This design was run with modified .lib files in place of the original ASAP7 PDK's. Gate delays, capacitances and power were changed (see the excerpt below), so these are not the results of the original ASAP7. The PDK's .lef, .gds and wire RC files are unchanged.

[src/rtl/countdown_timer_pkg.sv]
// Shared types and helpers for the mm:ss countdown timer.
// State encoding, BCD limits and the BCD range check live here.
package countdown_timer_pkg;

    typedef enum logic [1:0] {
        ST_IDLE  = 2'd0,
        ST_RUN   = 2'd1,
        ST_PAUSE = 2'd2,
        ST_DONE  = 2'd3
    } state_e;

    localparam logic [7:0] BCD_00 = 8'h00;
    localparam logic [7:0] BCD_01 = 8'h01;
    localparam logic [7:0] BCD_59 = 8'h59;

    // True when v is a legal 00-59 BCD value.
    function automatic logic bcd_valid(input logic [7:0] v);
        return (v[7:4] <= 4'd5) && (v[3:0] <= 4'd9);
    endfunction

endpackage

[src/rtl/countdown_timer_bcd_down_60.sv]
// BCD mod-60 down counter with parallel load.
// borrow is high when an enabled step wraps 00 -> 59.
module bcd_down_60
    import countdown_timer_pkg::*;
(
    input  logic       clk,
    input  logic       reset,
    input  logic       load,
    input  logic [7:0] load_val,
    input  logic       en,
    output logic [7:0] val,
    output logic       borrow
);

    logic [7:0] val_q;
    logic [7:0] val_d;

    // Next value: load wins, otherwise one BCD step down on enable.
    always_comb begin
        val_d = val_q;
        if (load) begin
            val_d = load_val;
        end else if (en) begin
            if (val_q == BCD_00) begin
                val_d = BCD_59;
            end else if (val_q[3:0] != 4'd0) begin
                val_d = {val_q[7:4], val_q[3:0] - 4'd1};
            end else begin
                val_d = {val_q[7:4] - 4'd1, 4'd9};
            end
        end
    end

    // Counter register.
    always_ff @(posedge clk or negedge reset) begin
        if (!reset) begin
            val_q <= BCD_00;
        end else begin
            val_q <= val_d;
        end
    end

    assign val    = val_q;
    assign borrow = en && (val_q == BCD_00);

endmodule

[src/rtl/countdown_timer.sv]
// mm:ss BCD countdown timer with start/pause/load control.
// Prescaler and control FSM; digits held in two bcd_down_60.
module countdown_timer
    import countdown_timer_pkg::*;
#(
    parameter int TICK_DIV = 100000000
) (
    input  logic       clk,
    input  logic       reset,
    input  logic       load,
    input  logic [7:0] preset_min,
    input  logic [7:0] preset_sec,
    input  logic       start,
    input  logic       pause,
    output logic [7:0] min,
    output logic [7:0] sec,
    output logic       running,
    output logic       alarm,
    output logic       sec_borrow,
    output logic       load_err
);

    localparam int PW = (TICK_DIV > 1) ? $clog2(TICK_DIV) : 1;
    localparam logic [PW-1:0] LAST = PW'(TICK_DIV - 1);

    state_e        state_q, state_d;
    logic [PW-1:0] presc_q, presc_d;
    logic          running_q, running_d;
    logic          alarm_q, alarm_d;
    logic          borrow_q, borrow_d;
    logic          err_q, err_d;

    logic          load_ok;
    logic          cnt_load;
    logic          tick;
    logic          at_zero;
    logic          sec_wrap;
    logic          min_wrap;

    assign load_ok = load && bcd_valid(preset_min)
                          && bcd_valid(preset_sec);
    assign at_zero = (min == BCD_00) && (sec == BCD_00);

    // Next state, prescaler and digit-load control.
    always_comb begin
        state_d  = state_q;
        presc_d  = presc_q;
        tick     = 1'b0;
        cnt_load = 1'b0;
        unique case (state_q)
            ST_IDLE: begin
                if (load) begin
                    if (load_ok) begin
                        cnt_load = 1'b1;
                        presc_d  = '0;
                    end
                end else if (start && !at_zero) begin
                    state_d = ST_RUN;
                    presc_d = '0;
                end
            end
            ST_RUN: begin
                if (presc_q == LAST) begin
                    tick    = 1'b1;
                    presc_d = '0;
                end else begin
                    presc_d = presc_q + PW'(1);
                end
                if (tick && (min == BCD_00) && (sec == BCD_01)) begin
                    state_d = ST_DONE;
                end else if (pause) begin
                    state_d = ST_PAUSE;
                end
            end
            ST_PAUSE: begin
                if (load) begin
                    if (load_ok) begin
                        cnt_load = 1'b1;
                        presc_d  = '0;
                        state_d  = ST_IDLE;
                    end
                end else if (start) begin
                    state_d = ST_RUN;
                end
            end
            ST_DONE: begin
                if (load_ok) begin
                    cnt_load = 1'b1;
                    presc_d  = '0;
                    state_d  = ST_IDLE;
                end
            end
            default: state_d = ST_IDLE;
        endcase
    end

    // Registered status outputs follow the next state.
    always_comb begin
        running_d = (state_d == ST_RUN);
        alarm_d   = (state_d == ST_DONE);
        borrow_d  = sec_wrap;
        err_d     = load && !load_ok && (state_q != ST_RUN);
    end

    // Control and status registers.
    always_ff @(posedge clk or negedge reset) begin
        if (!reset) begin
            state_q   <= ST_IDLE;
            presc_q   <= '0;
            running_q <= 1'b0;
            alarm_q   <= 1'b0;
            borrow_q  <= 1'b0;
            err_q     <= 1'b0;
        end else begin
            state_q   <= state_d;
            presc_q   <= presc_d;
            running_q <= running_d;
            alarm_q   <= alarm_d;
            borrow_q  <= borrow_d;
            err_q     <= err_d;
        end
    end

    bcd_down_60 u_sec (
        .clk      (clk),
        .reset    (reset),
        .load     (cnt_load),
        .load_val (preset_sec),
        .en       (tick),
        .val      (sec),
        .borrow   (sec_wrap)
    );

    bcd_down_60 u_min (
        .clk      (clk),
        .reset    (reset),
        .load     (cnt_load),
        .load_val (preset_min),
        .en       (sec_wrap),
        .val      (min),
        .borrow   (min_wrap)
    );

    assign running    = running_q;
    assign alarm      = alarm_q;
    assign sec_borrow = borrow_q;
    assign load_err   = err_q;

endmodule

[config.mk]
export PLATFORM = asap7
export DESIGN_NAME = countdown_timer
export DESIGN_NICKNAME = d
export VERILOG_FILES = /design/src/rtl/countdown_timer_pkg.sv /design/src/rtl/countdown_timer_bcd_down_60.sv /design/src/rtl/countdown_timer.sv
export SDC_FILE = /design/constraint.sdc
export NUM_CORES = 1
export LEC_CHECK = 0
export ABC_AREA = 1
export BUFFER_PORTS_ARGS = -buffer_cell BUFx4_ASAP7_75t_R
export CORE_UTILIZATION = 60
export CORNER = WC
export DETAILED_ROUTE_END_ITERATION = 8
export PLACE_DENSITY = 0.82
export RECOVER_POWER = 50
export SETUP_SLACK_MARGIN = 10.0
export SYNTH_ARGS = -nofsm -noshare
export SYNTH_HDL_FRONTEND = slang
export SYNTH_SLANG_ARGS = --single-unit
export WC_NLDM_LIB_FILES = /design/modified/asap7sc7p5t_AO_RVT_SS_nldm_211120.lib /design/modified/asap7sc7p5t_INVBUF_RVT_SS_nldm_220122.lib /design/modified/asap7sc7p5t_OA_RVT_SS_nldm_211120.lib /design/modified/asap7sc7p5t_SIMPLE_RVT_SS_nldm_211120.lib /design/modified/asap7sc7p5t_SEQ_RVT_SS_nldm_220123.lib
[constraint.sdc]
# times in ps, capacitances in fF
create_clock -name clk -period 810 [get_ports clk]
set_input_delay 81 -clock clk [delete_from_list [all_inputs] [get_ports clk]]
set_output_delay 81 -clock clk [all_outputs]
set_load 2 [all_outputs]
[asap7_excerpts/config.mk]
# Some lines of asap7/config.mk
# The design's config.mk overrides what is set with ?=.
export DONT_USE_CELLS          = *x1p*_ASAP7* *xp*_ASAP7*
export DONT_USE_CELLS          += SDF* ICG*
export PLACE_DENSITY ?= 0.60
export MIN_ROUTING_LAYER       ?= M2
export MIN_CLK_ROUTING_LAYER   ?= M4
export MAX_ROUTING_LAYER       ?= M7
[asap7_excerpts/tech.lef]
# Some lines of asap7/lef/asap7_tech_1x_201209.lef
LAYER M1
  TYPE ROUTING ;
  DIRECTION VERTICAL ;
  PITCH 0.036 ;
  WIDTH 0.018 ;
END M1
LAYER M2
  TYPE ROUTING ;
  DIRECTION HORIZONTAL ;
  WIDTH 0.018 ;
  PITCH 0.045 0.036 ;
END M2
LAYER M3
  TYPE ROUTING ;
  DIRECTION VERTICAL ;
  PITCH 0.036 ;
  WIDTH 0.018 ;
END M3
LAYER M4
  TYPE ROUTING ;
  DIRECTION HORIZONTAL ;
  PITCH 0.048 ;
  WIDTH 0.024 ;
END M4
LAYER M5
  TYPE ROUTING ;
  DIRECTION VERTICAL ;
  PITCH 0.048 ;
  WIDTH 0.024 ;
END M5
LAYER M6
  TYPE ROUTING ;
  DIRECTION HORIZONTAL ;
  PITCH 0.064 ;
  WIDTH 0.032 ;
END M6
LAYER M7
  TYPE ROUTING ;
  DIRECTION VERTICAL ;
  PITCH 0.064 ;
  WIDTH 0.032 ;
  TYPE ROUTING ;
  DIRECTION VERTICAL ;
END M7
# Some lines of asap7/lef/asap7sc7p5t_28_R_1x_220121a.lef
SITE asap7sc7p5t
  CLASS CORE ;
  SIZE 0.054 BY 0.270 ;
END asap7sc7p5t
[asap7_excerpts/setRC.tcl]
# Some lines of asap7/setRC.tcl
# kohm/um and fF/um, for estimates until the routed wires are extracted.
set_layer_rc -layer M2 -resistance 4.62311E-02 -capacitance 1.84542E-01
set_layer_rc -layer M3 -resistance 3.63251E-02 -capacitance 1.53955E-01
set_layer_rc -layer M4 -resistance 2.03083E-02 -capacitance 1.89434E-01
set_layer_rc -layer M5 -resistance 1.93005E-02 -capacitance 1.71593E-01
set_layer_rc -layer M6 -resistance 1.18619E-02 -capacitance 1.76146E-01
set_layer_rc -layer M7 -resistance 1.25311E-02 -capacitance 1.47030E-01
set_wire_rc -signal -resistance 3.23151E-02 -capacitance 1.73323E-01
set_wire_rc -clock -resistance 5.13971E-02 -capacitance 1.44549E-01
[asap7_excerpts/modified/cells.lib]
/* Modified .lib (not the original ASAP7 values) */
/* Excerpt of the modified library that the flow read. Cells: for some kinds of gate, the type with
   the most total area after synthesis of the first run. Some cells of the worst setup path after
   layout of the first run are included. Some of that path's arcs have their delay table, with only
   the index points near the path's slews and loads. Of an arc's conditions, only those that set its
   delay on the path are kept. The other tables are samples, cut to their first index points. Units
   and nominal conditions, the same in each file, are given once. Everything else is left out. */
/* /design/modified/asap7sc7p5t_AO_RVT_SS_nldm_211120.lib (modified) */
library (asap7sc7p5t_AO_RVT_SS_nldm_211120) {
  delay_model : table_lookup;
  capacitive_load_unit (1,ff);
  leakage_power_unit : "1pW";
  time_unit : "1ps";
  voltage_unit : "1V";
  input_threshold_pct_fall : 50;
  input_threshold_pct_rise : 50;
  nom_voltage : 0.63;
  output_threshold_pct_fall : 50;
  output_threshold_pct_rise : 50;
  slew_lower_threshold_pct_fall : 10;
  slew_lower_threshold_pct_rise : 10;
  slew_upper_threshold_pct_fall : 90;
  slew_upper_threshold_pct_rise : 90;
  lu_table_template (delay_template_7x7_x1) {
    variable_1 : input_net_transition;
    variable_2 : total_output_net_capacitance;
  }
  cell (AOI21x1_ASAP7_75t_R) {
    area : 0.11664;
    leakage_power () {
      value : 3581.36;
    }
    pin (Y) {
      direction : output;
      function : "(!A1 * !B) + (!A2 * !B)";
      max_capacitance : 23.04;
      timing () {
        related_pin : "B";
        timing_sense : negative_unate;
        timing_type : combinational;
        when : "(A1 * !A2)";
        cell_fall (delay_template_7x7_x1) {
          index_1 ("160, 320");
          index_2 ("5.76, 11.52");
          values ( \
            "79.9447, 110.249", \
            "110.418, 153.137" \
          );
        }
      }
    }
    pin (A1) {
      direction : input;
      capacitance : 0.988272;
      rise_capacitance : 0.979978;
      fall_capacitance : 0.988272;
    }
    pin (A2) {
      direction : input;
      capacitance : 0.849938;
      rise_capacitance : 0.849938;
      fall_capacitance : 0.847779;
    }
    pin (B) {
      direction : input;
      capacitance : 1.0237;
      rise_capacitance : 1.0237;
      fall_capacitance : 1.02167;
    }
  }
}
/* /design/modified/asap7sc7p5t_INVBUF_RVT_SS_nldm_220122.lib (modified) */
library (asap7sc7p5t_INVBUF_RVT_SS_nldm_211120) {
  lu_table_template (delay_template_7x7_x1) {
    variable_1 : input_net_transition;
    variable_2 : total_output_net_capacitance;
  }
  cell (BUFx2_ASAP7_75t_R) {
    area : 0.0729;
    leakage_power () {
      value : 2979.72;
    }
    pin (Y) {
      direction : output;
      function : "A";
      max_capacitance : 92.16;
      timing () {
        related_pin : "A";
        timing_sense : positive_unate;
        timing_type : combinational;
        cell_rise (delay_template_7x7_x1) {
          index_1 ("5, 10");
          index_2 ("1.44, 2.88, 5.76");
          values ( \
            "15.1324, 18.417, 24.4065", \
            "16.3086, 19.6079, 25.5358" \
          );
        }
      }
    }
    pin (A) {
      direction : input;
      capacitance : 0.38494;
      rise_capacitance : 0.38494;
      fall_capacitance : 0.384845;
    }
  }
  cell (INVx1_ASAP7_75t_R) {
    area : 0.04374;
    leakage_power () {
      value : 997.093;
    }
    pin (Y) {
      direction : output;
      function : "!A";
      max_capacitance : 46.08;
    }
    pin (A) {
      direction : input;
      capacitance : 0.607704;
      rise_capacitance : 0.607704;
      fall_capacitance : 0.607018;
    }
  }
  cell (INVx2_ASAP7_75t_R) {
    area : 0.05832;
    pin (Y) {
      direction : output;
      function : "!A";
      max_capacitance : 92.16;
      timing () {
        related_pin : "A";
        timing_sense : negative_unate;
        timing_type : combinational;
        cell_fall (delay_template_7x7_x1) {
          index_1 ("20, 40, 80, 160");
          index_2 ("1.44, 2.88, 5.76");
          values ( \
            "9.62844, 12.7649, 18.0965", \
            "12.9863, 17.3528, 23.9477", \
            "17.5306, 23.7355, 32.9129", \
            "23.5912, 32.1389, 45.0416" \
          );
        }
      }
    }
    pin (A) {
      direction : input;
      capacitance : 1.16483;
      rise_capacitance : 1.16483;
      fall_capacitance : 1.16303;
    }
  }
}
/* /design/modified/asap7sc7p5t_OA_RVT_SS_nldm_211120.lib (modified) */
library (asap7sc7p5t_OA_RVT_SS_nldm_211120) {
  lu_table_template (delay_template_7x7_x1) {
    variable_1 : input_net_transition;
    variable_2 : total_output_net_capacitance;
  }
  cell (OAI21x1_ASAP7_75t_R) {
    area : 0.11664;
    leakage_power () {
      value : 4792.12;
    }
    pin (Y) {
      direction : output;
      function : "(!A1 * !A2) + (!B)";
      max_capacitance : 46.08;
      timing () {
        related_pin : "A1";
        timing_sense : negative_unate;
        timing_type : combinational;
        cell_rise (delay_template_7x7_x1) {
          index_1 ("5, 10, 20");
          index_2 ("0.72, 1.44, 2.88");
          values ( \
            "14.5076, 18.9968, 27.8372", \
            "15.862, 20.3298, 29.2338", \
            "18.7665, 23.2455, 32.1659" \
          );
        }
      }
    }
    pin (A1) {
      direction : input;
      capacitance : 1.07965;
      rise_capacitance : 1.07965;
      fall_capacitance : 1.0694;
    }
    pin (A2) {
      direction : input;
      capacitance : 0.918085;
      rise_capacitance : 0.918085;
      fall_capacitance : 0.916124;
    }
    pin (B) {
      direction : input;
      capacitance : 1.22594;
      rise_capacitance : 1.22497;
      fall_capacitance : 1.22594;
    }
  }
}
/* /design/modified/asap7sc7p5t_SIMPLE_RVT_SS_nldm_211120.lib (modified) */
library (asap7sc7p5t_SIMPLE_RVT_SS_nldm_211120) {
  lu_table_template (delay_template_7x7_x1) {
    variable_1 : input_net_transition;
    variable_2 : total_output_net_capacitance;
  }
  power_lut_template (power_template_7x7_x1) {
    variable_1 : input_transition_time;
    variable_2 : total_output_net_capacitance;
  }
  cell (AND2x2_ASAP7_75t_R) {
    area : 0.08748;
    leakage_power () {
      value : 4675.01;
    }
    pin (Y) {
      direction : output;
      function : "(A * B)";
      max_capacitance : 92.16;
      timing () {
        related_pin : "A";
        timing_sense : positive_unate;
        timing_type : combinational;
        cell_rise (delay_template_7x7_x1) {
          index_1 ("5, 10, 20");
          index_2 ("1.44, 2.88, 5.76");
          values ( \
            "32.5813, 39.1143, 50.6207", \
            "34.2232, 40.7529, 52.2674", \
            "37.2394, 43.7488, 55.2597" \
          );
        }
      }
    }
    pin (A) {
      direction : input;
      capacitance : 0.362472;
      rise_capacitance : 0.362472;
      fall_capacitance : 0.354095;
    }
    pin (B) {
      direction : input;
      capacitance : 0.397214;
      rise_capacitance : 0.396809;
      fall_capacitance : 0.397214;
    }
  }
  cell (NAND2x1_ASAP7_75t_R) {
    area : 0.08748;
    leakage_power () {
      value : 1937.81;
    }
    pin (Y) {
      direction : output;
      function : "(!A) + (!B)";
      max_capacitance : 46.08;
      timing () {
        related_pin : "B";
        timing_sense : negative_unate;
        timing_type : combinational;
        cell_rise (delay_template_7x7_x1) {
          index_1 ("5, 10, 20");
          index_2 ("5.76, 11.52, 23.04");
          values ( \
            "44.7683, 81.2614, 154.137", \
            "46.4749, 82.9899, 155.916", \
            "50.0519, 86.5615, 159.439" \
          );
        }
      }
      internal_power () {
        related_pin : "B";
        rise_power (power_template_7x7_x1) {
          index_1 ("5, 10");
          index_2 ("0.72, 1.44, 2.88");
          values ( \
            "0.232251, 0.239516, 0.2448", \
            "0.222712, 0.231809, 0.238109" \
          );
        }
      }
    }
    pin (A) {
      direction : input;
      capacitance : 0.860156;
      rise_capacitance : 0.860156;
      fall_capacitance : 0.829951;
    }
    pin (B) {
      direction : input;
      capacitance : 0.859733;
      rise_capacitance : 0.859647;
      fall_capacitance : 0.859733;
    }
  }
  cell (NOR2x1_ASAP7_75t_R) {
    area : 0.08748;
    leakage_power () {
      value : 2880.89;
    }
    pin (Y) {
      direction : output;
      function : "(!A * !B)";
      max_capacitance : 46.08;
      timing () {
        related_pin : "A";
        timing_sense : negative_unate;
        timing_type : combinational;
        cell_fall (delay_template_7x7_x1) {
          index_1 ("10, 20, 40");
          index_2 ("0.72, 1.44, 2.88");
          values ( \
            "9.74319, 12.3688, 17.4423", \
            "12.3581, 14.9938, 20.06", \
            "16.7977, 20.1249, 25.5317" \
          );
        }
      }
      internal_power () {
        related_pin : "B";
        rise_power (power_template_7x7_x1) {
          index_1 ("5, 10, 20");
          index_2 ("0.72, 1.44");
          values ( \
            "0.230991, 0.234353", \
            "0.224798, 0.228831", \
            "0.219802, 0.223082" \
          );
        }
      }
    }
    pin (A) {
      direction : input;
      capacitance : 0.864989;
      rise_capacitance : 0.840045;
      fall_capacitance : 0.864989;
    }
    pin (B) {
      direction : input;
      capacitance : 0.879202;
      rise_capacitance : 0.879202;
      fall_capacitance : 0.877617;
    }
  }
  cell (OR3x1_ASAP7_75t_R) {
    area : 0.08748;
    leakage_power () {
      value : 2295.32;
    }
    pin (Y) {
      direction : output;
      function : "(A) + (B) + (C)";
      max_capacitance : 46.08;
      timing () {
        related_pin : "A";
        timing_sense : positive_unate;
        timing_type : combinational;
        cell_rise (delay_template_7x7_x1) {
          index_1 ("5, 10, 20");
          index_2 ("0.72, 1.44, 2.88");
          values ( \
            "21.1759, 26.5405, 36.8202", \
            "23.0956, 28.4866, 38.8147", \
            "26.924, 32.2864, 42.4972" \
          );
        }
      }
    }
    pin (A) {
      direction : input;
      capacitance : 0.46131;
      rise_capacitance : 0.46131;
      fall_capacitance : 0.460689;
    }
    pin (B) {
      direction : input;
      capacitance : 0.429159;
      rise_capacitance : 0.42362;
      fall_capacitance : 0.429159;
    }
    pin (C) {
      direction : input;
      capacitance : 0.429596;
      rise_capacitance : 0.422092;
      fall_capacitance : 0.429596;
    }
  }
  cell (TIEHIx1_ASAP7_75t_R) {
    area : 0.04374;
    leakage_power () {
      value : 2.15547;
    }
    pin (H) {
      direction : output;
      function : "1";
    }
  }
  cell (XOR2x2_ASAP7_75t_R) {
    area : 0.16038;
    leakage_power () {
      value : 6089.33;
    }
    pin (Y) {
      direction : output;
      function : "(A * !B) + (!A * B)";
      max_capacitance : 92.16;
      timing () {
        related_pin : "A";
        timing_sense : positive_unate;
        timing_type : combinational;
        when : "!B";
        cell_rise (delay_template_7x7_x1) {
          index_1 ("5, 10");
          index_2 ("1.44, 2.88, 5.76");
          values ( \
            "26.8892, 31.8592, 40.4226", \
            "28.0748, 33.0342, 41.5915" \
          );
        }
      }
    }
    pin (A) {
      direction : input;
      capacitance : 0.787947;
      rise_capacitance : 0.728662;
      fall_capacitance : 0.787947;
    }
    pin (B) {
      direction : input;
      capacitance : 0.838075;
      rise_capacitance : 0.838075;
      fall_capacitance : 0.830631;
    }
  }
}
/* /design/modified/asap7sc7p5t_SEQ_RVT_SS_nldm_220123.lib (modified) */
library (asap7sc7p5t_SEQ_RVT_SS_nldm_220123) {
  lu_table_template (delay_template_7x7) {
    variable_1 : input_net_transition;
    variable_2 : total_output_net_capacitance;
  }
  power_lut_template (passive_power_template_7x1) {
    variable_1 : input_transition_time;
  }
  cell (DFFASRHQNx1_ASAP7_75t_R) {
    area : 0.37908;
    leakage_power () {
      value : 8168.96;
    }
    pin (QN) {
      direction : output;
      function : "IQN";
      max_capacitance : 46.08;
      timing () {
        related_pin : "CLK";
        timing_sense : non_unate;
        timing_type : rising_edge;
        cell_rise (delay_template_7x7) {
          index_1 ("40, 80, 160");
          index_2 ("2.88, 5.76");
          values ( \
            "77.762, 93.6107", \
            "85.5025, 101.351", \
            "96.4443, 112.282" \
          );
        }
      }
    }
    pin (CLK) {
      direction : input;
      capacitance : 0.47304;
      rise_capacitance : 0.47304;
      fall_capacitance : 0.472402;
      internal_power () {
        when : "(!D * !RESETN * !SETN * !QN)";
        rise_power (passive_power_template_7x1) {
          index_1 ("5, 10");
          values ( \
            "0.263212, 0.261263" \
          );
        }
      }
    }
    pin (D) {
      direction : input;
      capacitance : 0.575314;
      rise_capacitance : 0.575314;
      fall_capacitance : 0.568645;
    }
    pin (RESETN) {
      direction : input;
      capacitance : 0.767387;
      rise_capacitance : 0.767387;
      fall_capacitance : 0.764162;
    }
    pin (SETN) {
      direction : input;
      capacitance : 1.11879;
      rise_capacitance : 1.11879;
      fall_capacitance : 1.11823;
    }
    ff (IQN,IQNN) {
      clear : "!SETN";
      clocked_on : "CLK";
      next_state : "!D";
      preset : "!RESETN";
    }
  }
}
The following results are with the modified .lib, not the original.
Word-level counts from Yosys, hierarchy flattened
Cells that the tools add are included.
W data, S select, Z words.
{"block": "totals", "output_inout_bits": 20, "regBits": 49, "elab_cells": 83, "input_bits": 21}
{"block": "classes", "magnitude_cmp": 4, "eq_ne": 12, "n_mux": 28, "add_sub_neg": 5, "n_reduce_logical": 24}
{"cell": "$mux W27", "count": 5}
{"cell": "$pmux W27 S4", "count": 1}
{"cell": "$mux W8", "count": 8}
{"cell": "$add A27 B1 Y27 const B", "count": 1}
{"cell": "$eq A27 B27 Y1 const B", "count": 1}
{"cell": "$logic_not A8 Y1", "count": 2}
{"cell": "$sub A4 B1 Y4 const B", "count": 4}
{"cell": "$mux W2", "count": 7}
{"cell": "$logic_and A1 B1 Y1", "count": 11}
{"cell": "$ne A3 B3 Y1 const B", "count": 3}
{"cell": "$eq A8 B1 Y1 const B", "count": 1}
{"cell": "$le A4 B3 Y1 const B", "count": 2}
{"cell": "$le A4 B4 Y1 const B", "count": 2}
{"cell": "$pmux W2 S4", "count": 1}
{"cell": "$reduce_bool A4 Y1", "count": 2}
{"cell": "$eq A2 B2 Y1 const B", "count": 3}
{"cell": "$reduce_and A2 Y1", "count": 3}
{"cell": "$mux W1", "count": 5}
{"cell": "$eq A2 B1 Y1 const B", "count": 2}
{"cell": "$reduce_bool A2 Y1", "count": 2}
{"cell": "$logic_not A1 Y1", "count": 2}
{"cell": "$logic_not A2 Y1", "count": 1}
{"cell": "$ne A2 B1 Y1 const B", "count": 1}
{"cell": "$ne A2 B2 Y1 const B", "count": 1}
{"cell": "other kinds (2)", "count": 2}

Depth between registers and ports, before layout
Gate-level depths: netlist of the first run.
{"block": "depth", "ltp_word": 9, "depth_mapped": 13, "mapped_depth_nobuf": 12}

By module
A second synthesis of the first run with hierarchy kept.
{"block": "unflattened", "cells_unflattened": 512, "hier_area_um2": 60.974}
{"module": "countdown_timer", "area_each_um2": 41.378, "n_inst": 1, "seq_area_each_um2": 12.510, "cells_each": 356}
{"module": "bcd_down_60", "area_each_um2": 9.798, "n_inst": 2, "seq_area_each_um2": 3.033, "cells_each": 78}

Worst setup path after synthesis of the first run
OpenSTA, ideal clock, no wires.
{"block": "synth_path", "path_type": "reg-to-reg", "from": "reg state_q[1]", "to": "reg u_min.val_q[2], in the netlist u_min.val[2]", "path_stages_with_launch": 9, "slack_ps": 479.3, "t_arrival_ps": 306.3, "t_required_ps": 785.7, "synth_period_minus_slack_ps": 330.7, "setup_ps": 24.3, "n_path_buf": 2, "cell_sequence": "DFFASRHQNx1 > NAND2x2 > INVx1 > NOR2x1 > BUFx3 > BUFx3 > AND2x2 > NOR3x1 > NOR2x1"}
{"block": "synth_between", "elab_chain_len": 4, "elab_cells_between_ends": 10, "cone_classes": "3 x eq/ne; 3 x mux; 4 x reduce/logical"}
{"element": "start: declaration", "line_no": "countdown_timer.sv:26", "rtl": "state_e state_q, state_d;"}
{"element": "start signal: assignment", "line_no": "countdown_timer.sv:115", "rtl": "state_q <= state_d;"}
{"element": "$eq A2 B2 Y1 (tied with other cells)", "line_no": "countdown_timer.sv:50", "rtl": "unique case (state_q)"}
{"element": "$reduce_or A2 Y1 (no line) or $mux W1 (tied branches)"}
{"element": "$pmux W1 S2 or $logic_and A1 B1 Y1 (tied branches)", "line_no": "countdown_timer.sv:50, countdown_timer_bcd_down_60.sv:44"}
{"element": "$mux W8 or $reduce_bool A2 Y1 (tied branches)"}
{"element": "end signal: assignment", "line_no": "countdown_timer_bcd_down_60.sv:39", "rtl": "val_q <= val_d;"}
{"element": "end: declaration", "line_no": "countdown_timer_bcd_down_60.sv:15", "rtl": "logic [7:0] val_q;"}
Parallel ways exist; a longest one is shown, timed or not.
A chain may end at the register's enable or synchronous reset.

Worst setup path after layout of the first run
{"block": "layout_path", "from": "reg state_q[0]", "to": "reg u_min.val_q[0], in the netlist u_min.val[0]"}
Same word-level chain as after synthesis.

The excerpt's cells in the synthesized netlist of the first run
{"lib_cell": "DFFASRHQNx1", "count": 49, "total_area_um2": 18.575}
{"lib_cell": "NOR2x1", "count": 127, "total_area_um2": 11.110}
{"lib_cell": "NAND2x1", "count": 52, "total_area_um2": 4.549}
{"lib_cell": "INVx1", "count": 80, "total_area_um2": 3.499}
{"lib_cell": "AOI21x1", "count": 22, "total_area_um2": 2.566}
{"lib_cell": "OAI21x1", "count": 20, "total_area_um2": 2.333}
{"lib_cell": "XOR2x2", "count": 8, "total_area_um2": 1.283}
{"lib_cell": "BUFx2", "count": 15, "total_area_um2": 1.094}
{"lib_cell": "AND2x2", "count": 11, "total_area_um2": 0.962}
{"lib_cell": "INVx2", "count": 8, "total_area_um2": 0.467}
{"lib_cell": "OR3x1", "count": 2, "total_area_um2": 0.175}
{"lib_cell": "TIEHIx1", "count": 1, "total_area_um2": 0.044}
{"lib_cell": "other types (17)", "count": 88, "total_area_um2": 12.466}
{"lib_cell": "all cells", "count": 483, "total_area_um2": 59.122}

Cell delays on the worst setup path of the routed design of the first run
Loads are pin plus wire capacitance. Wire resistance can move a delay away from a plain table lookup.
{"block": "layout_launch", "path_type": "reg-to-reg", "launch_clock_arrival_ps": 49.7}
{"lib_cell": "DFFASRHQNx1", "arc": "CLK to QN", "edge_in_out": "rise to rise", "wire_delay_in_ps": 0.0, "input_slew_ps": 45.5, "output_load_fF": 3.18, "cell_delay_ps": 80.4, "out_arrival_ps": 130.1}
{"lib_cell": "INVx2", "arc": "A to Y", "edge_in_out": "rise to fall", "wire_delay_in_ps": 0.2, "input_slew_ps": 47.7, "output_load_fF": 1.92, "cell_delay_ps": 15.3, "out_arrival_ps": 145.6}
{"lib_cell": "NAND2x1", "arc": "B to Y", "edge_in_out": "fall to rise", "wire_delay_in_ps": 0.2, "input_slew_ps": 16.4, "output_load_fF": 18.81, "cell_delay_ps": 128.9, "out_arrival_ps": 274.8}
{"lib_cell": "INVx1", "arc": "A to Y", "edge_in_out": "rise to fall", "wire_delay_in_ps": 5.8, "input_slew_ps": 289.0, "output_load_fF": 3.68, "cell_delay_ps": 66.0, "out_arrival_ps": 346.6}
{"lib_cell": "NOR2x1", "arc": "A to Y", "edge_in_out": "fall to rise", "wire_delay_in_ps": 0.5, "input_slew_ps": 78.8, "output_load_fF": 14.61, "cell_delay_ps": 84.9, "out_arrival_ps": 432.0}
{"lib_cell": "AOI21x1", "arc": "B to Y", "edge_in_out": "rise to fall", "wire_delay_in_ps": 3.5, "input_slew_ps": 160.1, "output_load_fF": 7.75, "cell_delay_ps": 90.1, "out_arrival_ps": 525.5}
{"lib_cell": "NOR2x1", "arc": "B to Y", "edge_in_out": "fall to rise", "wire_delay_in_ps": 0.8, "input_slew_ps": 103.3, "output_load_fF": 0.86, "cell_delay_ps": 20.4, "out_arrival_ps": 546.7}
{"lib_cell": "NOR2x1", "arc": "A to Y", "edge_in_out": "rise to fall", "wire_delay_in_ps": 0.0, "input_slew_ps": 27.8, "output_load_fF": 1.23, "cell_delay_ps": 16.1, "out_arrival_ps": 562.8}
{"lib_cell": "INVx2", "arc": "A to Y", "edge_in_out": "fall to rise", "wire_delay_in_ps": 0.1, "input_slew_ps": 16.2, "output_load_fF": 0.76, "cell_delay_ps": 8.2, "out_arrival_ps": 571.1}
{"block": "layout_path_end", "t_arrival_ps": 571.2, "t_required_ps": 840.9, "slack_ps": 269.7}

The following results are with the modified .lib, not the original.
==> results.yml, run 1 <==
synthesis:
  ys_types: 29
  yosysWarnings: 1
  ys_ff_latch: 49
  syn_avg_cell_area_um2: 0.122
  synth_area_um2: 59.1
  yosysSeqAreaShare_pct: 31.4
  synthCells: 483
critical_path:
  worstSetupPathDepth: 8
  path_buf_inv: 3
  critPathCaptureType: "flip-flop"
  cp-start-kind: "flip-flop"
  crit_chain: "INVx2 > NAND2x1 > INVx1 > NOR2x1 > AOI21x1 > NOR2x1 > NOR2x1 > INVx2"
  cp_top_family: "simple AND/OR/NAND/NOR gates"
  rr_worst_depth: 8
  path_class: "reg2reg"
  cpMostUsedCell: "NOR2x1"
  crit_required_ps: 841
  slowest_stage: "NAND2x1"
  arrival_ps: 571
  slowest_delay_ps: 129
  crit_fanout: 18
routing:
  antenna_left: 0
  drc: 0
  drt_first_pass_iters: 2
  vias: 3824
  wl_per_cell_um: 1.52
  via_per_inst: 6.06
  m4_length_um: 83
  drt_iter0_markers: 41
  wirelength_m2_um: 349
  drt_wl_total_um: 961
  wl_m3_um: 505
cts:
  htree_levels: 2
  clk_latency_ps: 52
  cts_buffers: 5
  cts_tree: "done"
  clock-sinks: 49
  cts.repair.resized: 0
  cts_buffer_depth: 2
  postCtsSetupBuffers: 0
  clkSlewWorstSetupHoldPaths_ps: 45
  cts-root-buf: "BUFx2"
  postCtsHoldBufs: 0
sta:
  relSlewSlack_pct: 9.68
  tns_ps: 0
  clock_skew_ps: 8.01
  grt_setup_unrepaired: "false"
  layout_setup_ws_ps: 270
  finalCritPeriodShare_pct: 66.7
  finalSetupViolations: 0
  hold_violations: 0
  period_needed_ps: 540
  worst_pin_slew_ps: 289
  clock.fmax_ghz: 1.85
  slew_viol_final: 0
placement:
  gp_congestion: 0.554
  port-buffer-count: 40
  pre_cts_slack_ps: 356
  hpwl_um: 768
  placed_area_um2: 65.6
pwr:
  p_total_mw: 0.248
  ir_drop_mv: 1.70
  powerDensity_nw_per_um2: 3740
  power_leakage_nw: 1310
die:
  die-height_um: 11.9
  coreArea_um2: 96.1
  dieArea_um2: 142
  rows: 36
  initial_core_util_pct: 61.6
  die_w_um: 11.9
  io_pins: 41
global_route:
  overflow: 0
  grt_max_degree: 50
  track_usage_pct: 8.99
  grt_pass1_wl_um: 1670
  grt_pass1_vias: 3753
final_layout:
  finalNetCount: 579
  n_antenna_cell: 0
  area_growth_pct: 12.0
  stdcell_area_um2: 66.2
  post_route_cells_drive_above_1_share_pct: 18.6
min_path:
  hold_depth: 1
  hp-class: "reg2reg"
status:
  run_status: "finished, final reports clean"
flow_run:
  maxCapViolCount: 0
==> layout make-up <==
cell class | instances | area (um2)
multi-input cells | 323 | 34.5
fillers | 548 | 29.8
flip-flops and latches | 49 | 18.6
repair buffers | 41 | 4.14
inverters | 89 | 4.02
tie cells | 49 | 2.14
well taps | 72 | 2.10
clock buffers | 6 | 0.569
clock inverters | 2 | 0.160
==> synth_stat cells (all sizes together) <==
master	n	share of area, %
XOR2	8	2.2
AOI211	1	0.30
NOR3	31	8.6
OA21	11	1.9
NOR2	135	21
NAND2	59	9.4
BUF	21	3.2
AND2	11	1.6
TIEHI	1	0.074
OR3	2	0.30
DFFASRHQN	49	31
OAI21	20	3.9
OAI22	8	2.0
XNOR2	3	0.81
NAND3	4	1.1
AO21	4	0.59
AND3	3	0.44
INV	89	6.9
AOI21	22	4.3
AND4	1	0.17
==> where the power goes <==
| part | internal (mW) | switching (mW) | leakage [nW] |
|---|---|---|---|
| registers | 0.0694 | 0.0150 | 200 |
| logic | 0.0593 | 0.0738 | 1090 |
| clock network | 0.00997 | 0.0191 | 17.6 |
| total | 0.139 | 0.108 | 1310 |
==> sequential cells by signal, summed over array words and instances, names as in the netlist <==
register    cells
sec_borrow      1
load_err        1
state_q         2
u_sec.val       8
running         1
alarm           1
u_min.val       8
presc_q        27
==> path summary, 6_finish.rpt <==
check,startpoint,endpoint,slack (ps)
max in group asynchronous,reset,presc_q[19],688
worst max register to register,state_q[0],u_min.val[0],270
worst max-delay path,state_q[0],u_min.val[0],270
worst min-delay path,u_min.val[7],u_min.val[7],57
worst min register to register,u_min.val[7],u_min.val[7],57
min in group asynchronous,reset,u_sec.val[4],74
==> per-layer routing <==
metal	vias to the layer above	global-route usage, %	part of all wire [%]
M3	160	19.5	53
M2	2087	19.8	36
M1	1554	-	-
M4	23	2.23	8.6
M6	0	0	0
M7	-	0	0
M5	0	1.92	2.3
==> cell families (layout without fill, tap and decap cells) <==
group	after synthesis	after routing	synth area share, %
AO/OA/AOI/OAI	66	66	13.0
XOR/XNOR	11	11	2.98
buffers and inverters	110	138	10.0
flip-flops	49	49	31.4
other	1	49	0.0740
AND/OR/NAND/NOR	246	246	42.4
==> cell usage in the layout, fill, tap and decap left out, types with 4 or more instances in the layout <==
cell	synthesis	routed
NOR2x1	127	127
INVx1	80	82
NAND2x1	52	53
DFFASRHQNx1	49	49
TIEHIx1	1	49
BUFx4	0	39
NOR3x1	30	30
AOI21x1	22	22
OAI21x1	20	20
OA21x2	11	11
AND2x2	11	11
NOR2x2	8	8
XOR2x2	8	8
OAI22x1	8	8
INVx2	8	6
NAND2x2	7	6
BUFx2	15	6
NAND3x1	4	4
AO21x1	4	4
==> metrics by stage <==
stage	cells	hold WS, ps	util, %
global placement	623	57.9	68.3
detailed placement	623	58.0	68.3
finish	631	56.7	68.9
floorplan	531	55.3	-
CTS	631	48.2	69.1
global route	631	55.2	68.9
No activity file was read; power rests on OpenSTA's default activity.
==> run 2, diff against run 1 <==
--- a/config.mk
+++ b/config.mk
@@ -7,10 +7,10 @@
 export LEC_CHECK = 0
 export ABC_AREA = 1
 export BUFFER_PORTS_ARGS = -buffer_cell BUFx4_ASAP7_75t_R
-export CORE_UTILIZATION = 60
+export CORE_UTILIZATION = 55
 export CORNER = WC
 export DETAILED_ROUTE_END_ITERATION = 8
-export PLACE_DENSITY = 0.82
+export PLACE_DENSITY = 0.79
 export RECOVER_POWER = 50
 export SETUP_SLACK_MARGIN = 10.0
 export SYNTH_ARGS = -nofsm -noshare
==> constraint.sdc (replaced) <==
# times in ps, capacitances in fF
create_clock -name clk -period 485 [get_ports clk]
set_input_delay 48.5 -clock clk [delete_from_list [all_inputs] [get_ports clk]]
set_output_delay 48.5 -clock clk [all_outputs]
set_load 2 [all_outputs]
The following results are with the modified .lib, not the original.
==> results.yml, run 2 (same netlist as run 1, synthesis figures left out) <==
critical_path:
  rrSetupSlack_ps: 82
  cp-start-kind: "flip-flop"
  rr_worst_depth: 9
  critPathCaptureType: "flip-flop"
  crit_start: "state_q[0]"
  crit_fanout: 14
  crit_chain: "INVx2 > NAND2x1 > INVx1 > NOR2x1 > BUFx3 > NOR2x2 > NOR2x1 > NAND2x1 > NAND2x1"
  slowest_delay_ps: 81
  cpMostUsedCell: "NAND2x1"
  path_class: "reg2reg"
  crit_required_ps: 514
  crit-reg2reg-launch: "state_q[0]"
  worstSetupEndpoint: "u_sec.val[6]"
  slowest_stage: "DFFASRHQNx1"
  arrival_ps: 432
  timing.rr.end: "u_sec.val[6]"
final_layout:
  post_route_cells_drive_above_1_share_pct: 18.9
  final_cell_mix: "NOR2x1, INVx1, NAND2x1"
  max_flop_register: "presc_q"
  final_common_cell: "NOR2x1"
  stdcell_area_um2: 66.8
  n_antenna_cell: 0
  finalNetCount: 581
  fin_util_pct: 63.1
  largest_reg_flops: 27
  area_growth_pct: 13.0
cts:
  cts.repair.resized: 0
  cts-root-buf: "BUFx2"
  postCtsSetupBuffers: 0
  cts_tree: "done"
  postCtsHoldBufs: 0
  clkSlewWorstSetupHoldPaths_ps: 47
  cts_buffers: 5
  clock-sinks: 49
  cts_buffer_depth: 2
  clk_latency_ps: 52
  htree_levels: 2
routing:
  drc: 0
  drt_first_pass_iters: 3
  drt_wl_total_um: 1010
  via_per_inst: 5.93
  antenna_left: 0
  wl_per_cell_um: 1.58
  vias: 3776
  drt_iter0_markers: 41
global_route:
  grt_max_degree: 50
  grt_pass1_wl_um: 1710
  grt_pass1_vias: 3814
  track_usage_pct: 8.50
  overflow: 0
pwr:
  powerDensity_nw_per_um2: 6360
  ir_drop_mv: 4.33
  power_leakage_nw: 1330
  p_total_mw: 0.425
die:
  rows: 38
  die-height_um: 12.4
  die_w_um: 12.4
  io_pins: 41
  coreArea_um2: 106
  dieArea_um2: 153
  initial_core_util_pct: 55.9
sta:
  relSlewSlack_pct: 25.4
  tns_ps: 0
  finalCritPeriodShare_pct: 83.1
  worst_pin_slew_ps: 239
  slew_viol_final: 0
  period_needed_ps: 403
  finalSetupViolations: 0
  clock_skew_ps: 7.62
  clock.fmax_ghz: 2.48
  hold_violations: 0
  grt_setup_unrepaired: "false"
min_path:
  hp-class: "in2reg"
  worstHoldStart: "load"
placement:
  placed_area_um2: 65.9
  port-buffer-count: 40
  hpwl_um: 804
  gp_congestion: 0.569
flow_run:
  maxCapViolCount: 0
status:
  run_status: "finished, final reports clean"
==> run 2: per-layer routing <==
layer  global-route usage (%)  vias to the layer above  wire length, um
M2                       17.5                     2093              371
M6                          0                        0                0
M1                          -                     1558                -
M4                       2.08                       27               44
M3                       19.7                       98              566
M7                          0                        -                0
M5                       1.58                        0               22
==> run 2: worst max-delay path, delay by kind of cell (launching register included) <==
kind                   cells  cell delay, ps
DFF                        1              81
and+or+nand+nor            6             195
buffers and inverters      3              98
==> run 2: final cells by class <==
type,instances,area [um2]
clock buffers,8,1.04
fillers,565,39.0
flip-flops and latches,49,18.6
multi-input cells,323,34.5
repair buffers,43,4.32
inverters,89,4.02
well taps,76,2.22
tie cells,49,2.14
==> run 2: report_power, final <==
group          internal, mW  switching [mW]  leakage, nW  total [mW]
clock network        0.0297          0.0303         29.8      0.0600
registers             0.116          0.0246          200       0.141
logic                0.0989           0.124         1100       0.224
==> run 2: stage by stage <==
| stage | hold WS, ps | setup WS, ps | cells |
|---|---|---|---|
| floorplan | 28.4 | 154 | 531 |
| global placement | 58.5 | 112 | 629 |
| detailed placement | 59.4 | 107 | 629 |
| CTS | 14.1 | 98.3 | 637 |
| global route | 24.7 | 60.8 | 637 |
| finish | 27.4 | 81.9 | 637 |
==> run 2: how the worst min path moves through the flow <==
stage                        end  slack, ps  cells after the start
detailed placement  u_min.val[7]         59                      1
finish                  load_err         27                      2
global placement    u_min.val[7]         59                      1
floorplan                  alarm         28                      0
CTS                   state_q[0]         14                      1
global route            load_err         25                      2
==> run 3, diff against run 2 <==
--- a/config.mk
+++ b/config.mk
@@ -7,10 +7,10 @@
 export LEC_CHECK = 0
 export ABC_AREA = 1
 export BUFFER_PORTS_ARGS = -buffer_cell BUFx4_ASAP7_75t_R
-export CORE_UTILIZATION = 55
+export CORE_UTILIZATION = 60
 export CORNER = WC
 export DETAILED_ROUTE_END_ITERATION = 8
-export PLACE_DENSITY = 0.79
+export PLACE_DENSITY = 0.82
 export RECOVER_POWER = 50
 export SETUP_SLACK_MARGIN = 10.0
 export SYNTH_ARGS = -nofsm -noshare
==> constraint.sdc (replaced) <==
# times in ps, capacitances in fF
create_clock -name clk -period 381 [get_ports clk]
set_input_delay 38.1 -clock clk [delete_from_list [all_inputs] [get_ports clk]]
set_output_delay 38.1 -clock clk [all_outputs]
set_load 2 [all_outputs]
The following results are with the modified .lib, not the original.
==> results.yml, run 3 (same netlist as run 1, synthesis figures left out) <==
status:
  run_status: "finished, final reports clean"
placement:
  port-buffer-count: 40
  gp_congestion: 0.558
  dpl.cell_count: 630
  hpwl_um: 784
  placed_area_um2: 66.3
critical_path:
  slowest_delay_ps: 91
  arrival_ps: 383
  rrSetupSlack_ps: 29
  critPathCaptureType: "flip-flop"
  cp_top_family: "simple AND/OR/NAND/NOR gates"
  timing.rr.end: "presc_q[19]"
  crit_chain: "NOR2x2 > NAND2x2 > NOR2x2 > NAND2x2 > NOR2x2 > NOR2x2 > INVx4 > OA21x2 > NOR2x1"
  crit_start: "presc_q[0]"
  cp-start-kind: "flip-flop"
  slowest_stage: "DFFASRHQNx1"
  crit_fanout: 12
  cpMostUsedCell: "NOR2x2"
  path_buf_inv: 1
  crit-reg2reg-launch: "presc_q[0]"
  crit_required_ps: 413
  path_class: "reg2reg"
  rr_worst_depth: 9
cts:
  clock-sinks: 49
  postCtsSetupBuffers: 0
  htree_levels: 2
  cts_buffer_depth: 2
  postCtsHoldBufs: 0
  cts_tree: "done"
  cts_buffers: 5
  clk_latency_ps: 53
  cts-root-buf: "BUFx2"
  clkSlewWorstSetupHoldPaths_ps: 50
  cts.repair.resized: 0
sta:
  tns_ps: 0
  clock_skew_ps: 7.86
  finalSetupViolations: 0
  hold_violations: 0
  relSlewSlack_pct: 27.6
  grt_setup_unrepaired: "false"
  clock.fmax_ghz: 2.84
  finalCritPeriodShare_pct: 92.3
  slew_viol_final: 0
  worst_pin_slew_ps: 232
  period_needed_ps: 352
die:
  rows: 36
  io_pins: 41
  coreArea_um2: 96.1
  die-height_um: 11.9
  die_w_um: 11.9
  initial_core_util_pct: 61.6
  dieArea_um2: 142
global_route:
  grt_pass1_vias: 3889
  use_m2_pct: 19.8
  grt_pass1_wl_um: 1730
  track_usage_pct: 9.36
  grt_max_degree: 50
  gr-usage-m3_pct: 20.8
  overflow: 0
  gr-usage-m4_pct: 2.75
  top_usage_layer: "M3"
pwr:
  powerDensity_nw_per_um2: 7990
  power.switching_mw: 0.234
  ir_drop_mv: 3.54
  clkPwrFrac_pct: 11.8
  swShare_pct: 43.7
  power_leakage_nw: 1340
  p_total_mw: 0.535
  pwr-share-seq_pct: 33.2
  p_int_mw: 0.300
  power_frac_comb_pct: 55.0
final_layout:
  final_common_cell: "NOR2x1"
  n_antenna_cell: 0
  fill_cells: 541
  layout.area.seq_um2: 18.6
  max_flop_register: "presc_q"
  finalNetCount: 586
  stdcell_area_um2: 66.9
  area_growth_pct: 13.2
  final_cell_mix: "NOR2x1, INVx1, NAND2x1"
  post_route_cells_drive_above_1_share_pct: 19.8
  fin_cells: 638
  multiInputGateArea_um2: 34.6
  largest_reg_flops: 27
routing:
  via_per_inst: 6.04
  vias: 3853
  drt_first_pass_iters: 4
  antenna_left: 0
  wl_per_cell_um: 1.57
  drt_iter0_markers: 76
  drt_wl_total_um: 1000
  drc: 0
min_path:
  hold_depth: 2
  worstHoldStart: "load"
  worstHoldEndpoint: "load_err"
  hp-class: "in2reg"
flow_run:
  maxCapViolCount: 0
==> run 3: changes by cell type in the layout (fill, tap and decap cells not counted), sizes merged <==
| cell | before | now |
|---|---|---|
| INV | 89 | 91 |
| BUF | 51 | 54 |
==> run 3: metrics by stage <==
step                      utilization (%)  setup WS, ps  hold slack, ps
after floorplan                         -          50.3            18.0
after global placement               69.0          43.6            57.6
after detailed placement             69.0          35.5            57.8
after CTS                            69.8          28.3            2.50
after global routing                 69.7          12.1            13.2
final                                69.7          29.4            15.7
==> run 3: final cells by class <==
cell class / count / share of cell area, %
well taps: 72 / 3.14
multi-input cells: 323 / 51.6
clock inverters: 2 / 0.240
flip-flops and latches: 49 / 27.7
repair buffers: 48 / 7.17
clock buffers: 6 / 0.849
tie cells: 49 / 3.20
inverters: 89 / 6.01
==> run 3: power groups by stage <==
stage,Combinational (mW),Clock (mW),Sequential [mW]
after floorplan,0.259,0,0.172
after global placement,0.293,0,0.181
after detailed placement,0.295,0,0.182
after CTS,0.296,0.0641,0.178
after global routing,0.310,0.0669,0.180
final,0.294,0.0629,0.178
==> run 3: metal layers <==
metal | vias up | routed length [um] | share of wire (%)
M5 | 0 | 26 | 2.6
M7 | - | 0 | 0
M1 | 1568 | - | -
M2 | 2102 | 351 | 35
M6 | 0 | 0 | 0
M4 | 26 | 84 | 8.4
M3 | 157 | 541 | 54
==> run 3: worst max-delay path by stage <==
stage / endpoint / cells past startpoint
2_1_floorplan: u_min.val[2] / 8
3_3_place_gp: presc_q[24] / 8
3_5_place_dp: presc_q[21] / 9
4_1_cts: presc_q[21] / 9
5_1_grt: presc_q[21] / 9
6_report: presc_q[19] / 9
==> run 3: worst reg2reg max path: stages, from the launching register on <==
cell and delay (ps):
DFFASRHQNx1 91, NOR2x2 24, NAND2x2 37, NOR2x2 35, NAND2x2 30, NOR2x2 22
NOR2x2 17, INVx4 20, OA21x2 44, NOR2x1 10
